**src/rtl/vga_timing_gen_if.sv**
```systemverilog
// Raster bus between the VGA timing generator and the screen drawers:
// pixel enable and background colour in, scan position, syncs and colour out.
interface vga_timing_gen_if;
  localparam int unsigned CNT_W = 11;
  localparam int unsigned COL_W = 8;

  logic             pixelEn;
  logic [COL_W-1:0] BG_RGB;
  logic [CNT_W-1:0] pixelX;
  logic [CNT_W-1:0] pixelY;
  logic             hSync;
  logic             vSync;
  logic             blankN;
  logic             startOfFrame;
  logic [COL_W-1:0] red;
  logic [COL_W-1:0] green;
  logic [COL_W-1:0] blue;

  // Timing generator side
  modport master (
    input  pixelEn, BG_RGB,
    output pixelX, pixelY, hSync, vSync, blankN, startOfFrame, red, green, blue
  );

  // Drawer / display side
  modport slave (
    output pixelEn, BG_RGB,
    input  pixelX, pixelY, hSync, vSync, blankN, startOfFrame, red, green, blue
  );
endinterface

```
**src/rtl/vga_timing_gen.sv**
```systemverilog
// Raster timing generator and VGA output stage. Stage 1 scans pixelX/pixelY;
// stage 2 registers syncs, blanking and expanded colour one pixel later so they
// line up with the colour the drawers return for that position.
module vga_timing_gen #(
  parameter int unsigned H_ACTIVE = 640,
  parameter int unsigned H_FP     = 16,
  parameter int unsigned H_SYNC   = 96,
  parameter int unsigned H_BP     = 48,
  parameter int unsigned V_ACTIVE = 480,
  parameter int unsigned V_FP     = 10,
  parameter int unsigned V_SYNC   = 2,
  parameter int unsigned V_BP     = 33,
  parameter bit          SYNC_POL = 1'b0
) (
  input  logic            clk,
  input  logic            reset,
  vga_timing_gen_if.master vga
);

  localparam int unsigned CNT_W   = 11;
  localparam int unsigned COL_W   = 8;
  localparam int unsigned H_TOTAL = H_ACTIVE + H_FP + H_SYNC + H_BP;
  localparam int unsigned V_TOTAL = V_ACTIVE + V_FP + V_SYNC + V_BP;

  localparam logic [CNT_W-1:0] H_LAST   = CNT_W'(H_TOTAL - 1);
  localparam logic [CNT_W-1:0] V_LAST   = CNT_W'(V_TOTAL - 1);
  localparam logic [CNT_W-1:0] H_VIS    = CNT_W'(H_ACTIVE);
  localparam logic [CNT_W-1:0] V_VIS    = CNT_W'(V_ACTIVE);
  localparam logic [CNT_W-1:0] HS_START = CNT_W'(H_ACTIVE + H_FP);
  localparam logic [CNT_W-1:0] HS_END   = CNT_W'(H_ACTIVE + H_FP + H_SYNC);
  localparam logic [CNT_W-1:0] VS_START = CNT_W'(V_ACTIVE + V_FP);
  localparam logic [CNT_W-1:0] VS_END   = CNT_W'(V_ACTIVE + V_FP + V_SYNC);

  logic [CNT_W-1:0] x_q;
  logic [CNT_W-1:0] y_q;
  logic             sof_q;
  logic             hs_q;
  logic             vs_q;
  logic             blank_n_q;
  logic [COL_W-1:0] red_q;
  logic [COL_W-1:0] green_q;
  logic [COL_W-1:0] blue_q;

  logic             x_last_c;
  logic             y_last_c;
  logic             active_c;
  logic             hs_c;
  logic             vs_c;
  logic [2:0]       r3_c;
  logic [2:0]       g3_c;
  logic [1:0]       b2_c;

  // Decode of the current stage-1 position and colour field split
  always_comb begin
    x_last_c = 1'b0;
    y_last_c = 1'b0;
    active_c = 1'b0;
    hs_c     = ~SYNC_POL;
    vs_c     = ~SYNC_POL;
    r3_c     = vga.BG_RGB[7:5];
    g3_c     = vga.BG_RGB[4:2];
    b2_c     = vga.BG_RGB[1:0];

    x_last_c = (x_q == H_LAST);
    y_last_c = (y_q == V_LAST);
    active_c = (x_q < H_VIS) && (y_q < V_VIS);
    if ((x_q >= HS_START) && (x_q < HS_END)) hs_c = SYNC_POL;
    if ((y_q >= VS_START) && (y_q < VS_END)) vs_c = SYNC_POL;
  end

  // Stage 1 counters, frame pulse and stage 2 output registers
  always_ff @(posedge clk) begin
    if (reset) begin
      x_q       <= '0;
      y_q       <= '0;
      sof_q     <= 1'b0;
      hs_q      <= ~SYNC_POL;
      vs_q      <= ~SYNC_POL;
      blank_n_q <= 1'b0;
      red_q     <= '0;
      green_q   <= '0;
      blue_q    <= '0;
    end else begin
      // Pulse only on the enabled edge that wraps to (0,0), so it stays one clk wide
      sof_q <= vga.pixelEn && x_last_c && y_last_c;
      if (vga.pixelEn) begin
        if (x_last_c) begin
          x_q <= '0;
          y_q <= y_last_c ? '0 : y_q + CNT_W'(1);
        end else begin
          x_q <= x_q + CNT_W'(1);
        end

        hs_q      <= hs_c;
        vs_q      <= vs_c;
        blank_n_q <= active_c;
        if (active_c) begin
          red_q   <= {r3_c, r3_c, r3_c[2:1]};
          green_q <= {g3_c, g3_c, g3_c[2:1]};
          blue_q  <= {b2_c, b2_c, b2_c, b2_c};
        end else begin
          red_q   <= '0;
          green_q <= '0;
          blue_q  <= '0;
        end
      end
    end
  end

  assign vga.pixelX       = x_q;
  assign vga.pixelY       = y_q;
  assign vga.startOfFrame = sof_q;
  assign vga.hSync        = hs_q;
  assign vga.vSync        = vs_q;
  assign vga.blankN       = blank_n_q;
  assign vga.red          = red_q;
  assign vga.green        = green_q;
  assign vga.blue         = blue_q;

endmodule

```
**src/flat_wrapper.sv**
```systemverilog
// flat-port wrapper written by rule: the top's interface ports become plain ports
module vga_timing_gen_flat 
#(
  parameter int unsigned H_ACTIVE = 640,
  parameter int unsigned H_FP     = 16,
  parameter int unsigned H_SYNC   = 96,
  parameter int unsigned H_BP     = 48,
  parameter int unsigned V_ACTIVE = 480,
  parameter int unsigned V_FP     = 10,
  parameter int unsigned V_SYNC   = 2,
  parameter int unsigned V_BP     = 33,
  parameter bit          SYNC_POL = 1'b0
)
  (clk, reset, vga_pixelEn, vga_BG_RGB, vga_pixelX, vga_pixelY, vga_hSync, vga_vSync, vga_blankN, vga_startOfFrame, vga_red, vga_green, vga_blue);
  vga_timing_gen_if vga_i ();
  input  logic clk;
  input  logic reset;
  input wire logic [$bits(vga_i.pixelEn)-1:0] vga_pixelEn;
  input wire logic [$bits(vga_i.BG_RGB)-1:0] vga_BG_RGB;
  output wire logic [$bits(vga_i.pixelX)-1:0] vga_pixelX;
  output wire logic [$bits(vga_i.pixelY)-1:0] vga_pixelY;
  output wire logic [$bits(vga_i.hSync)-1:0] vga_hSync;
  output wire logic [$bits(vga_i.vSync)-1:0] vga_vSync;
  output wire logic [$bits(vga_i.blankN)-1:0] vga_blankN;
  output wire logic [$bits(vga_i.startOfFrame)-1:0] vga_startOfFrame;
  output wire logic [$bits(vga_i.red)-1:0] vga_red;
  output wire logic [$bits(vga_i.green)-1:0] vga_green;
  output wire logic [$bits(vga_i.blue)-1:0] vga_blue;
  assign vga_i.pixelEn = vga_pixelEn;
  assign vga_i.BG_RGB = vga_BG_RGB;
  assign vga_pixelX = vga_i.pixelX;
  assign vga_pixelY = vga_i.pixelY;
  assign vga_hSync = vga_i.hSync;
  assign vga_vSync = vga_i.vSync;
  assign vga_blankN = vga_i.blankN;
  assign vga_startOfFrame = vga_i.startOfFrame;
  assign vga_red = vga_i.red;
  assign vga_green = vga_i.green;
  assign vga_blue = vga_i.blue;
  vga_timing_gen #(.H_ACTIVE(H_ACTIVE), .H_FP(H_FP), .H_SYNC(H_SYNC), .H_BP(H_BP), .V_ACTIVE(V_ACTIVE), .V_FP(V_FP), .V_SYNC(V_SYNC), .V_BP(V_BP), .SYNC_POL(SYNC_POL)) u_core (.clk(clk), .reset(reset), .vga(vga_i));
endmodule
```
**config.mk**
```make
export PLATFORM = asap7
export DESIGN_NAME = vga_timing_gen_flat
export DESIGN_NICKNAME = d
export VERILOG_FILES = /design/src/rtl/vga_timing_gen_if.sv /design/src/rtl/vga_timing_gen.sv /design/src/flat_wrapper.sv
export SDC_FILE = /design/constraint.sdc
export NUM_CORES = 1
export LEC_CHECK = 0
export BUFFER_PORTS_ARGS = -buffer_cell BUFx2_ASAP7_75t_R
export CORE_MARGIN = 1.2
export CORE_UTILIZATION = 30
export CORNER = TC
export DETAILED_ROUTE_END_ITERATION = 12
export GPL_ROUTABILITY_DRIVEN = 0
export GPL_TIMING_DRIVEN = 1
export PLACE_DENSITY = 0.51
export SLEW_MARGIN = 20
export SYNTH_ARGS = -nofsm -noshare
export SYNTH_HDL_FRONTEND = slang
export SYNTH_SLANG_ARGS = --single-unit
```
**constraint.sdc**
```tcl
# times in ps, capacitances in fF
create_clock -name clk -period 300 [get_ports clk]
set_clock_uncertainty 15 [all_clocks]
set_input_delay 60 -clock clk [delete_from_list [all_inputs] [get_ports clk]]
set_output_delay 60 -clock clk [all_outputs]
set_load 2 [all_outputs]
```
Yosys cells after proc, flatten, opt, wreduce, memory -nomap -nowiden
Index checks and enable logic that the tools add are counted.
- register bits after elaboration: 50
- bits in latches: 0
- RAM bits: 0
- ROM bits: 0
- input port bits: 11
- output and inout port bits: 50
- memories kept: 0
- $add $sub $neg: 2
- $mul: 0
- divide/modulo/power cells: 0
- magnitude comparators: 6
- eq/ne operators: 2
- shift-type cells: 0
- multiplexer cells: 7
- bitwise gates (word level): 0
- reductions and logical operators: 6
- operator list (cell ; count):
    $mux 8 ; 3
    $add 11x1->11 const B ; 2
    $eq 11x10->1 const B ; 2
    $lt 11x10->1 const B ; 2
    $lt 11x9->1 const B ; 2
    $mux 11 ; 2
    $ge 11x10->1 const B ; 1
    $ge 11x9->1 const B ; 1
    $logic_and 1x1->1 ; 5
    $mux 1 ; 2
    $reduce_and 2->1 ; 1

Logic depth before layout (Yosys ltp)
Gate-level depths: netlist (run 1).
- word-level depth: 3
- mapped depth: 6

Worst setup path before layout (run 1)
OpenSTA, ideal clock, no wires.
- kind: flip-flop to flip-flop
- from: register u_core.x_q[3] (netlist: u_core.vga.pixelX[3])
- to: register u_core.y_q[8] (netlist: u_core.vga.pixelY[8])
- library setup time: 20.2 ps
- arrival time: 249.0 ps
- setup slack: 15.8 ps
- stages on the path, launching flop included: 7
- path buffers: 1
- period minus slack after synthesis: 284.2 ps
- cell sequence: DFFHQNx1 -> OR2x2 -> OR5x1 -> BUFx6f -> OR4x1 -> NOR3x1 -> OA211x2
- word-level cells in the longest chain between the ends: 2
- ends and longest elaborated chain (item ; line ; source):
    from (decl) ; vga_timing_gen.sv:34 ; logic [CNT_W-1:0] x_q;
    from (signal assigned) ; vga_timing_gen.sv:91 ; x_q <= x_q + CNT_W'(1);
    $eq 11x10->1 ; vga_timing_gen.sv:64 ; x_last_c = (x_q == H_LAST);
    $reduce_and 2->1 (no source line) ; n/a ;
    to (signal assigned) ; vga_timing_gen.sv:89 ; y_q <= y_last_c ? '0 : y_q + CNT_W'(1);
    to (decl) ; vga_timing_gen.sv:35 ; logic [CNT_W-1:0] y_q;
Every way passes these cells.
A chain may end at the register's enable or synchronous reset.

Final worst setup path (run 1)
- from: register u_core.x_q[4] (netlist: u_core.vga.pixelX[4])
- to: register u_core.y_q[7] (netlist: u_core.vga.pixelY[7])
The elaborated chain is that of the path after synthesis.

==> flow_metrics.tcl, run 1 <==
set metrics [dict create \
    avgRoutedWirePerCell_um 1.58 \
    worst_pin_slew_ps 64.8 \
    status "finished clean" \
    fp.dieW_um 11.4 \
    io_buffers 60 \
    finalSetupTns_ps 0 \
    cpPeakStageDelay_ps 72 \
    slowest_stage "OR5x1" \
    stdcell_count 323 \
    crit_path_max_fanout 9 \
    maxCapViolCount 0 \
    yosysTopAreaCell "DFFHQNx1" \
    cp_common_cell "OR5x1" \
    fin_nets 269 \
    yosysWarnings 1 \
    clkTransAtPathRegs_ps 35 \
    layout_commonest_cell "BUFx2" \
    slew_headroom 0.797 \
    async_flop_share 0 \
    syn_area_per_cell_um2 0.123 \
    final_util 0.409 \
    drc 0 \
    setup_viol_count_final 0 \
    fp-row-count 32 \
    grt_pass1_wl_um 791 \
    n_fill_cell 432 \
    cts_buffer_depth 2 \
    power_density_nw_per_um2 9580 \
    cp_data_required_time_ps 328 \
    pre_cts_ws_ps 11.7 \
    end_kind "flop" \
    grt_pass1_vias 1694 \
    critPathArrivalTime_ps 315 \
    path_cells "OR2x2 -> OR5x1 -> OR5x1 -> XNOR2x1 -> AND2x4" \
    start_util 0.314 \
    area_growth_pct 30.1 \
    p_leak_nw 31.5 \
    design.core.area_um2 77.0 \
    clk_latency_ps 53 \
    start_kind "flop" \
    place_inst 315 \
    final_cell_mix "BUFx2, INVx1, DFFHQNx1" \
    vias_per_cell 5.50 \
    cts_setup_buffers 0 \
    fin_crit_ps 287 \
    criticalPathCategory "flop to flop" \
    peakVddDrop_v 0.00291 \
    syn-num-nets 207 \
    grt_max_degree 14 \
    yosysSeqAreaShare 0.410 \
    dp_hpwl_um 400 \
    ys_types 26 \
    ant_nets 0 \
    rsz0062_at_grt "false" \
    slew_violations 0 \
    antenna_cells 0 \
    cts_resized 0 \
    die_y_um 11.4 \
    cts_sinks 34 \
    hold_violations 0 \
    syn_inst 196 \
    hold_buffers 0 \
    ios 61 \
    first_pass_iters 2 \
    setup_ws_ps 13.3 \
    htree_levels 2 \
    ys_seq_elements 34 \
    cts_inserted_buffers 5 \
    hold_class "primary input to flop" \
    vias 1778 \
    fin_crit_sh 0.956 \
    drive_gt1_frac 0.448 \
    cts_tree "built" \
    synth_top_area_share 0.410 \
    total_power_uw 301 \
    drtIter0Drc 29 \
    syn_area_um2 24.2 \
    fmaxAchievable_ghz 3.49 \
    wl_um 509 \
    cts-root-buf "BUFx2" \
    synth_flop_cell "DFFHQNx1" \
    die-area_um2 129 \
    synthTopCellsByArea "DFFHQNx1, INVx1, BUFx2" \
    track_usage 0.0484 \
    overflow 0 \
]
-- final timing paths --
kind,start,end,slack (ps),depth (start not counted)
worst max-delay path,u_core.vga.pixelX[4]$_SDFFE_PP0P_,u_core.vga.pixelY[7]$_SDFFE_PP0P_,13,5
worst min-delay path,reset,u_core.vga.startOfFrame$_SDFF_PP0_,8,3
worst max register to register,u_core.vga.pixelX[4]$_SDFFE_PP0P_,u_core.vga.pixelY[7]$_SDFFE_PP0P_,13,5
worst min register to register,u_core.vga.vSync$_SDFFE_PP1P_,u_core.vga.vSync$_SDFFE_PP1P_,50,2
-- synthesized netlist by cell type (5+ instances only) --
library cell	n
OR4x1	8
INVx1	37
AND2x2	14
OR3x1	6
AO22x1	8
OR2x2	5
DFFHQNx1	34
NAND2x1	11
BUFx2	19
OR5x1	8
AND3x1	13
-- layout make-up --
cell class	instances	area (um^2)	area share
Tap cell	64	1.87	0.0593
Clock buffer	7	1.24	0.0394
Timing Repair Buffer	76	5.77	0.184
Inverter	38	1.68	0.0533
Multi-Input combinational cell	103	10.9	0.347
Sequential cell	34	9.91	0.315
Clock inverter	1	0.0729	0.00232
-- state kept, by name, indices dropped and copies added, names as in the netlist --
register and flops:
u_core.vga.startOfFrame 1, u_core.vga.green 3, u_core.vga.hSync 1, u_core.vga.pixelX 11, u_core.vga.red 3, u_core.vga.blue 2
u_core.vga.blankN 1, u_core.vga.vSync 1, u_core.vga.pixelY 11
-- power breakdown --
part	internal, mW	total (mW)	switching (mW)
Clock	0.0843	0.137	0.0522
Combinational	0.0135	0.0271	0.0136
Sequential	0.136	0.138	0.00159
-- critical path: cells and delay by family, from the launching register on --
| kind | cells | cell delay [ps] |
|---|---|---|
| flops | 1 | 61 |
| simple gates | 4 | 182 |
| xor+xnor | 1 | 17 |
-- per-layer routing --
layer  vias up  GRT usage  wire (um)
M7           -          0          0
M6           0          0          0
M5           0     0.0181         28
M4          32     0.0238         51
M3          92     0.0809        198
M2         907      0.116        231
M1         747          -          -
-- logic make-up (layout without fill, tap and decap cells) --
kind of cell | count (synthesis) | in the layout | share of synthesized area
AO/OA/AOI/OAI | 20 | 20 | 0.0959
XOR/XNOR | 8 | 8 | 0.0555
buffers and inverters | 59 | 122 | 0.139
flip-flops | 34 | 34 | 0.410
AND/OR/NAND/NOR | 75 | 75 | 0.300
-- through the flow --
step	hold slack (ps)	area [um^2]
finish	7.73	31.4
global route	5.76	31.4
CTS	7.14	31.4
detailed placement	51.9	30.1
global placement	50.4	30.1
floorplan	48.4	24.2
Power figures use the tool's default switching activity.
==> run 2: changes to the inputs <==
--- a/config.mk
+++ b/config.mk
@@ -12,7 +12,7 @@
 export DETAILED_ROUTE_END_ITERATION = 12
 export GPL_ROUTABILITY_DRIVEN = 0
 export GPL_TIMING_DRIVEN = 1
-export PLACE_DENSITY = 0.51
+export PLACE_DENSITY = 0.53
 export SLEW_MARGIN = 20
 export SYNTH_ARGS = -nofsm -noshare
 export SYNTH_HDL_FRONTEND = slang
==> constraint.sdc (replaced) <==
# times in ps, capacitances in fF
create_clock -name clk -period 240 [get_ports clk]
set_clock_uncertainty 15 [all_clocks]
set_input_delay 48 -clock clk [delete_from_list [all_inputs] [get_ports clk]]
set_output_delay 48 -clock clk [all_outputs]
set_load 2 [all_outputs]
==> run 2 against run 1 <==
  * The flow now finishes with violations (setup timing)
  * Non-clock buffer count rose by 41
  * First-iteration DRC count rose by 3.4%
  * Clock-buffer cell count fell by 2
  * Critical path depth did not move
  * Core utilization rose by 5.6 points
  * Final cell count rose by 13%
  * Final area rose by 14%
  * Die area did not move
  * Fmax rose by 6.2%
  * Critical path type unchanged
  * Critical endpoint unchanged
  * Highest routed layer unchanged
==> flow_metrics.tcl, run 2 (synthesis gave the netlist of run 1 again) <==
set metrics [dict create \
    finalSetupTns_ps -414 \
    maxCapViolCount 0 \
    fp.dieW_um 11.4 \
    ant_nets 0 \
    setup_ws_ps -30.0 \
    vias 1967 \
    fin_nets 311 \
    stdcell_count 365 \
    worst_pin_slew_ps 53.1 \
    die_y_um 11.4 \
    fp-row-count 32 \
    grt_max_degree 24 \
    cts-root-buf "BUFx2" \
    multi_input_area_um2 11.1 \
    slew_violations 0 \
    dp_hpwl_um 408 \
    ios 61 \
    cts_buffer_depth 2 \
    regArea_um2 9.91 \
    area_growth_pct 47.8 \
    overflow 0 \
    crit_path_max_fanout 8 \
    io_buffers 60 \
    final_cell_mix "BUFx3, BUFx2, DFFHQNx1" \
    n_fill_cell 414 \
    clk_latency_ps 54 \
    die-area_um2 129 \
    wl_um 570 \
    layout_commonest_cell "BUFx3" \
    place_inst 333 \
    grt_pass1_wl_um 871 \
    avgRoutedWirePerCell_um 1.56 \
    grt_pass1_vias 1884 \
    drc 0 \
    cts_inserted_buffers 5 \
    cp_data_required_time_ps 268 \
    htree_levels 2 \
    fmaxAchievable_ghz 3.70 \
    hold_class "primary input to flop" \
    hold_violations 0 \
    design.core.area_um2 77.0 \
    slew_headroom 0.834 \
    drive_gt1_frac 0.575 \
    peakVddDrop_v 0.00229 \
    fin_crit_sh 1.12 \
    power_density_nw_per_um2 8480 \
    cts_tree "built" \
    status "complete, but fails checks" \
    clkTransAtPathRegs_ps 38 \
    drtIter0Drc 30 \
    cts_sinks 34 \
    p_leak_nw 43.1 \
    total_power_uw 303 \
    start_util 0.314 \
    vias_per_cell 5.39 \
    setup_viol_count_final 24 \
    start_kind "flop" \
    violations "setup timing" \
    end_kind "flop" \
    criticalPathCategory "flop to flop" \
    whs_ps 9.32 \
    critPathArrivalTime_ps 298 \
    antenna_cells 0 \
    rsz0062_at_grt "true" \
    track_usage 0.0540 \
    first_pass_iters 3 \
    fin_crit_ps 270 \
]
-- run 2: repair_timing --
item,in CTS,in global routing
endpoints found under the hold margin,1,0
cloned,1,0
setup buffers,11,13
gates resized for setup,28,29
hold buffers,1,0
setup endpoints to repair,26,48
pin swaps,7,4
-- run 2: worst max-delay path, stage by stage (launching register included) --
cell      delay, ps
DFFHQNx1         66
INVx2            11
OR5x2            71
OR5x1            57
XNOR2x1          17
AND2x4           20
-- run 2: per-layer routing --
layer | GRT usage | routed length [um] | vias to the layer above
M1 | - | - | 835
M2 | 0.127 | 251 | 1008
M3 | 0.0914 | 234 | 92
M4 | 0.0263 | 54 | 32
M5 | 0.0220 | 30 | 0
M6 | 0 | 0 | 0
M7 | 0 | 0 | -
-- run 2: area by class of cell --
cell class,instances,area share
multi-input cells,104,0.310
clock buffers,5,0.0102
clock inverters,3,0.00694
repair buffers,117,0.290
flip-flops and latches,34,0.277
inverters,38,0.0539
well taps,64,0.0522
-- run 2: where the power goes --
| group | switching, mW | internal [mW] | total, mW |
|---|---|---|---|
| Sequential | 0.00217 | 0.170 | 0.172 |
| Clock | 0.0652 | 0.0275 | 0.0927 |
| Combinational | 0.0182 | 0.0201 | 0.0383 |
| Total | 0.0855 | 0.218 | 0.303 |
-- run 2: stage by stage --
| stage | instance area, um^2 | worst slack (ps) | utilization |
|---|---|---|---|
| finish | 35.7 | -30.0 | 0.464 |
| global route | 35.7 | -35.1 | 0.464 |
| CTS | 34.2 | -32.0 | 0.444 |
| detailed placement | 31.8 | -44.5 | 0.413 |
| global placement | 31.8 | -41.0 | 0.413 |
| floorplan | 24.2 | -37.7 | - |
-- run 2: path summary, 6_finish.rpt --
kind / start / end / slack [ps] / cells past startpoint
setup / recovery: u_core.vga.pixelX[7]$_SDFFE_PP0P_ / u_core.vga.pixelY[7]$_SDFFE_PP0P_ / -30 / 5
hold reg to reg: u_core.vga.vSync$_SDFFE_PP1P_ / u_core.vga.vSync$_SDFFE_PP1P_ / 50 / 2
hold / removal: reset / u_core.vga.startOfFrame$_SDFF_PP0_ / 9 / 4
setup reg to reg: u_core.vga.pixelX[7]$_SDFFE_PP0P_ / u_core.vga.pixelY[7]$_SDFFE_PP0P_ / -30 / 5
==> run 3: changes to the inputs <==
--- a/config.mk
+++ b/config.mk
@@ -6,6 +6,7 @@
 export NUM_CORES = 1
 export LEC_CHECK = 0
 export BUFFER_PORTS_ARGS = -buffer_cell BUFx2_ASAP7_75t_R
+export CORE_ASPECT_RATIO = 1.5
 export CORE_MARGIN = 1.2
 export CORE_UTILIZATION = 30
 export CORNER = TC
==> run 3 against run 2 <==
  * The run still ends with setup timing unresolved
  * Via count fell by 1.0%
  * Final cell count rose by 1.6%
  * Final area fell by 2.3%
  * Critical path depth did not move
  * Register-to-register slack improved by 6 ps
  * Core utilization fell by 1.7 points
  * Sequential power barely moved
  * Global-route usage fell by 0.11 points
  * Non-clock buffer count fell by 8
  * Flip-flop and latch count did not move
  * Clock power rose by 6.3%
  * Largest cell class unchanged
==> flow_metrics.tcl, run 3 (synthesis gave the netlist of run 1 again) <==
set metrics [dict create \
    status "complete, but fails checks" \
    violations "setup timing" \
    end_kind "flop" \
    critPathArrivalTime_ps 292 \
    htree_levels 2 \
    worst_pin_slew_ps 47.9 \
    grt_pass1_vias 1900 \
    timing.rr.start "u_core.vga.pixelX[7]$_SDFFE_PP0P_" \
    track_usage 0.0529 \
    clk_latency_ps 54 \
    area_growth_pct 44.4 \
    drtIter0Drc 41 \
    design.core.area_um2 78.1 \
    setup_ws_ps -24.3 \
    vias 1947 \
    drive_gt1_frac 0.546 \
    fin_crit_ps 264 \
    p_leak_nw 39.2 \
    wl_um 566 \
    final_util 0.447 \
    fmaxAchievable_ghz 3.78 \
    ios 61 \
    start_util 0.309 \
    fin_crit_sh 1.10 \
    dp_hpwl_um 431 \
    hold_end "u_core.vga.red[5]$_SDFFE_PP0P_" \
    antenna_cells 0 \
    avgRoutedWirePerCell_um 1.53 \
    cts-root-buf "BUFx4" \
    cts_buffer_depth 2 \
    hp-start "vga_BG_RGB[5]" \
    cp_data_required_time_ps 268 \
    vias_per_cell 5.25 \
    hold_violations 0 \
    maxCapViolCount 0 \
    hold_class "primary input to flop" \
    multi_input_area_um2 11.1 \
    r2r_cells 5 \
    regArea_um2 9.91 \
    final_cell_mix "BUFx2, BUFx3, DFFHQNx1" \
    pre_cts_ws_ps -39.9 \
    start_kind "flop" \
    layout_commonest_cell "BUFx2" \
    ant_nets 0 \
    power_density_nw_per_um2 8870 \
    setup_viol_count_final 18 \
    rsz0062_at_grt "true" \
    fp.dieW_um 9.73 \
    clkTransAtPathRegs_ps 21 \
    die_y_um 13.4 \
    first_pass_iters 2 \
    cts_sinks 34 \
    rrSetupSlack_ps -24 \
    cts_tree "built" \
    n_fill_cell 457 \
    peakVddDrop_v 0.00257 \
    die-area_um2 130 \
    crit_path_max_fanout 8 \
    slew_headroom 0.850 \
    grt_pass1_wl_um 890 \
    rr_endpoint "u_core.vga.pixelY[7]$_SDFFE_PP0P_" \
    cts_inserted_buffers 5 \
    fp-row-count 40 \
    criticalPathCategory "flop to flop" \
    slew_violations 0 \
    grt_max_degree 17 \
    drc 0 \
    min_path_cells 3 \
    io_buffers 60 \
    fin_nets 303 \
    whs_ps 15.2 \
    overflow 0 \
]
==> run 3: cell types whose count changed in the layout (fill, tap and decap cells not counted), sizes merged <==
| cell | delta |
|---|---|
| INV | -3 |
| BUF | -7 |
==> run 3: repair_timing <==
item | 4_1_cts | 5_1_grt
setup buffers | 5 | 5
pin swaps | 10 | 4
resized for setup | 18 | 9
setup endpoints to repair | 22 | 35
endpoints found under the hold margin | 1 | 0
hold buffers | 1 | 0
gates cloned | 1 | 0
==> run 3: worst max path at each step <==
| stage | end | start | slack (ps) | cells past startpoint |
|---|---|---|---|---|
| floorplan | u_core.vga.pixelY[8]$_SDFFE_PP0P_ | u_core.vga.pixelX[3]$_SDFFE_PP0P_ | -38 | 6 |
| global placement | u_core.vga.pixelY[6]$_SDFFE_PP0P_ | vga_pixelEn | -39 | 6 |
| detailed placement | u_core.vga.pixelY[6]$_SDFFE_PP0P_ | vga_pixelEn | -40 | 6 |
| CTS | u_core.vga.pixelY[7]$_SDFFE_PP0P_ | u_core.vga.pixelX[4]$_SDFFE_PP0P_ | -27 | 5 |
| global route | u_core.vga.pixelY[6]$_SDFFE_PP0P_ | u_core.vga.pixelX[7]$_SDFFE_PP0P_ | -29 | 5 |
| finish | u_core.vga.pixelY[7]$_SDFFE_PP0P_ | u_core.vga.pixelX[7]$_SDFFE_PP0P_ | -24 | 5 |
==> run 3: area by class of cell <==
cell class	count	area share
Tap cell	80	0.0668
Clock buffer	6	0.0180
Multi-Input combinational cell	104	0.317
Sequential cell	34	0.284
Inverter	38	0.0522
Timing Repair Buffer	109	0.262
==> run 3: power by group <==
group / internal, mW / switching, mW / total [mW]
logic: 0.0201 / 0.0184 / 0.0385
registers: 0.171 / 0.00201 / 0.173
clock network: 0.0455 / 0.0530 / 0.0985
total: 0.236 / 0.0734 / 0.310
==> run 3: metal layers <==
metal  share of wire  wire length [um]  GRT usage
M5             0.025                14     0.0146
M6                 0                 0          0
M2              0.41               230      0.109
M4             0.065                37     0.0195
M3              0.50               284      0.112
M7                 0                 0          0
==> run 3: stage by stage <==
step / total power [mW] / area [um^2] / setup TNS [ps] / instances
3_5_place_dp: 0.216 / 32.6 / -655 / 353
3_3_place_gp: 0.216 / 32.6 / -657 / 353
5_1_grt: 0.319 / 34.9 / -420 / 371
4_1_cts: 0.311 / 34.2 / -367 / 366
6_report: 0.310 / 34.9 / -321 / 371
2_1_floorplan: 0.204 / 24.2 / -455 / 196
==> run 3: worst max-delay path, cell delays in order (launching register included) <==
cell and delay (ps):
DFFHQNx1 61, INVx2 11, OR5x2 70, OR5x1 57
XNOR2x1 17, AND2x4 20
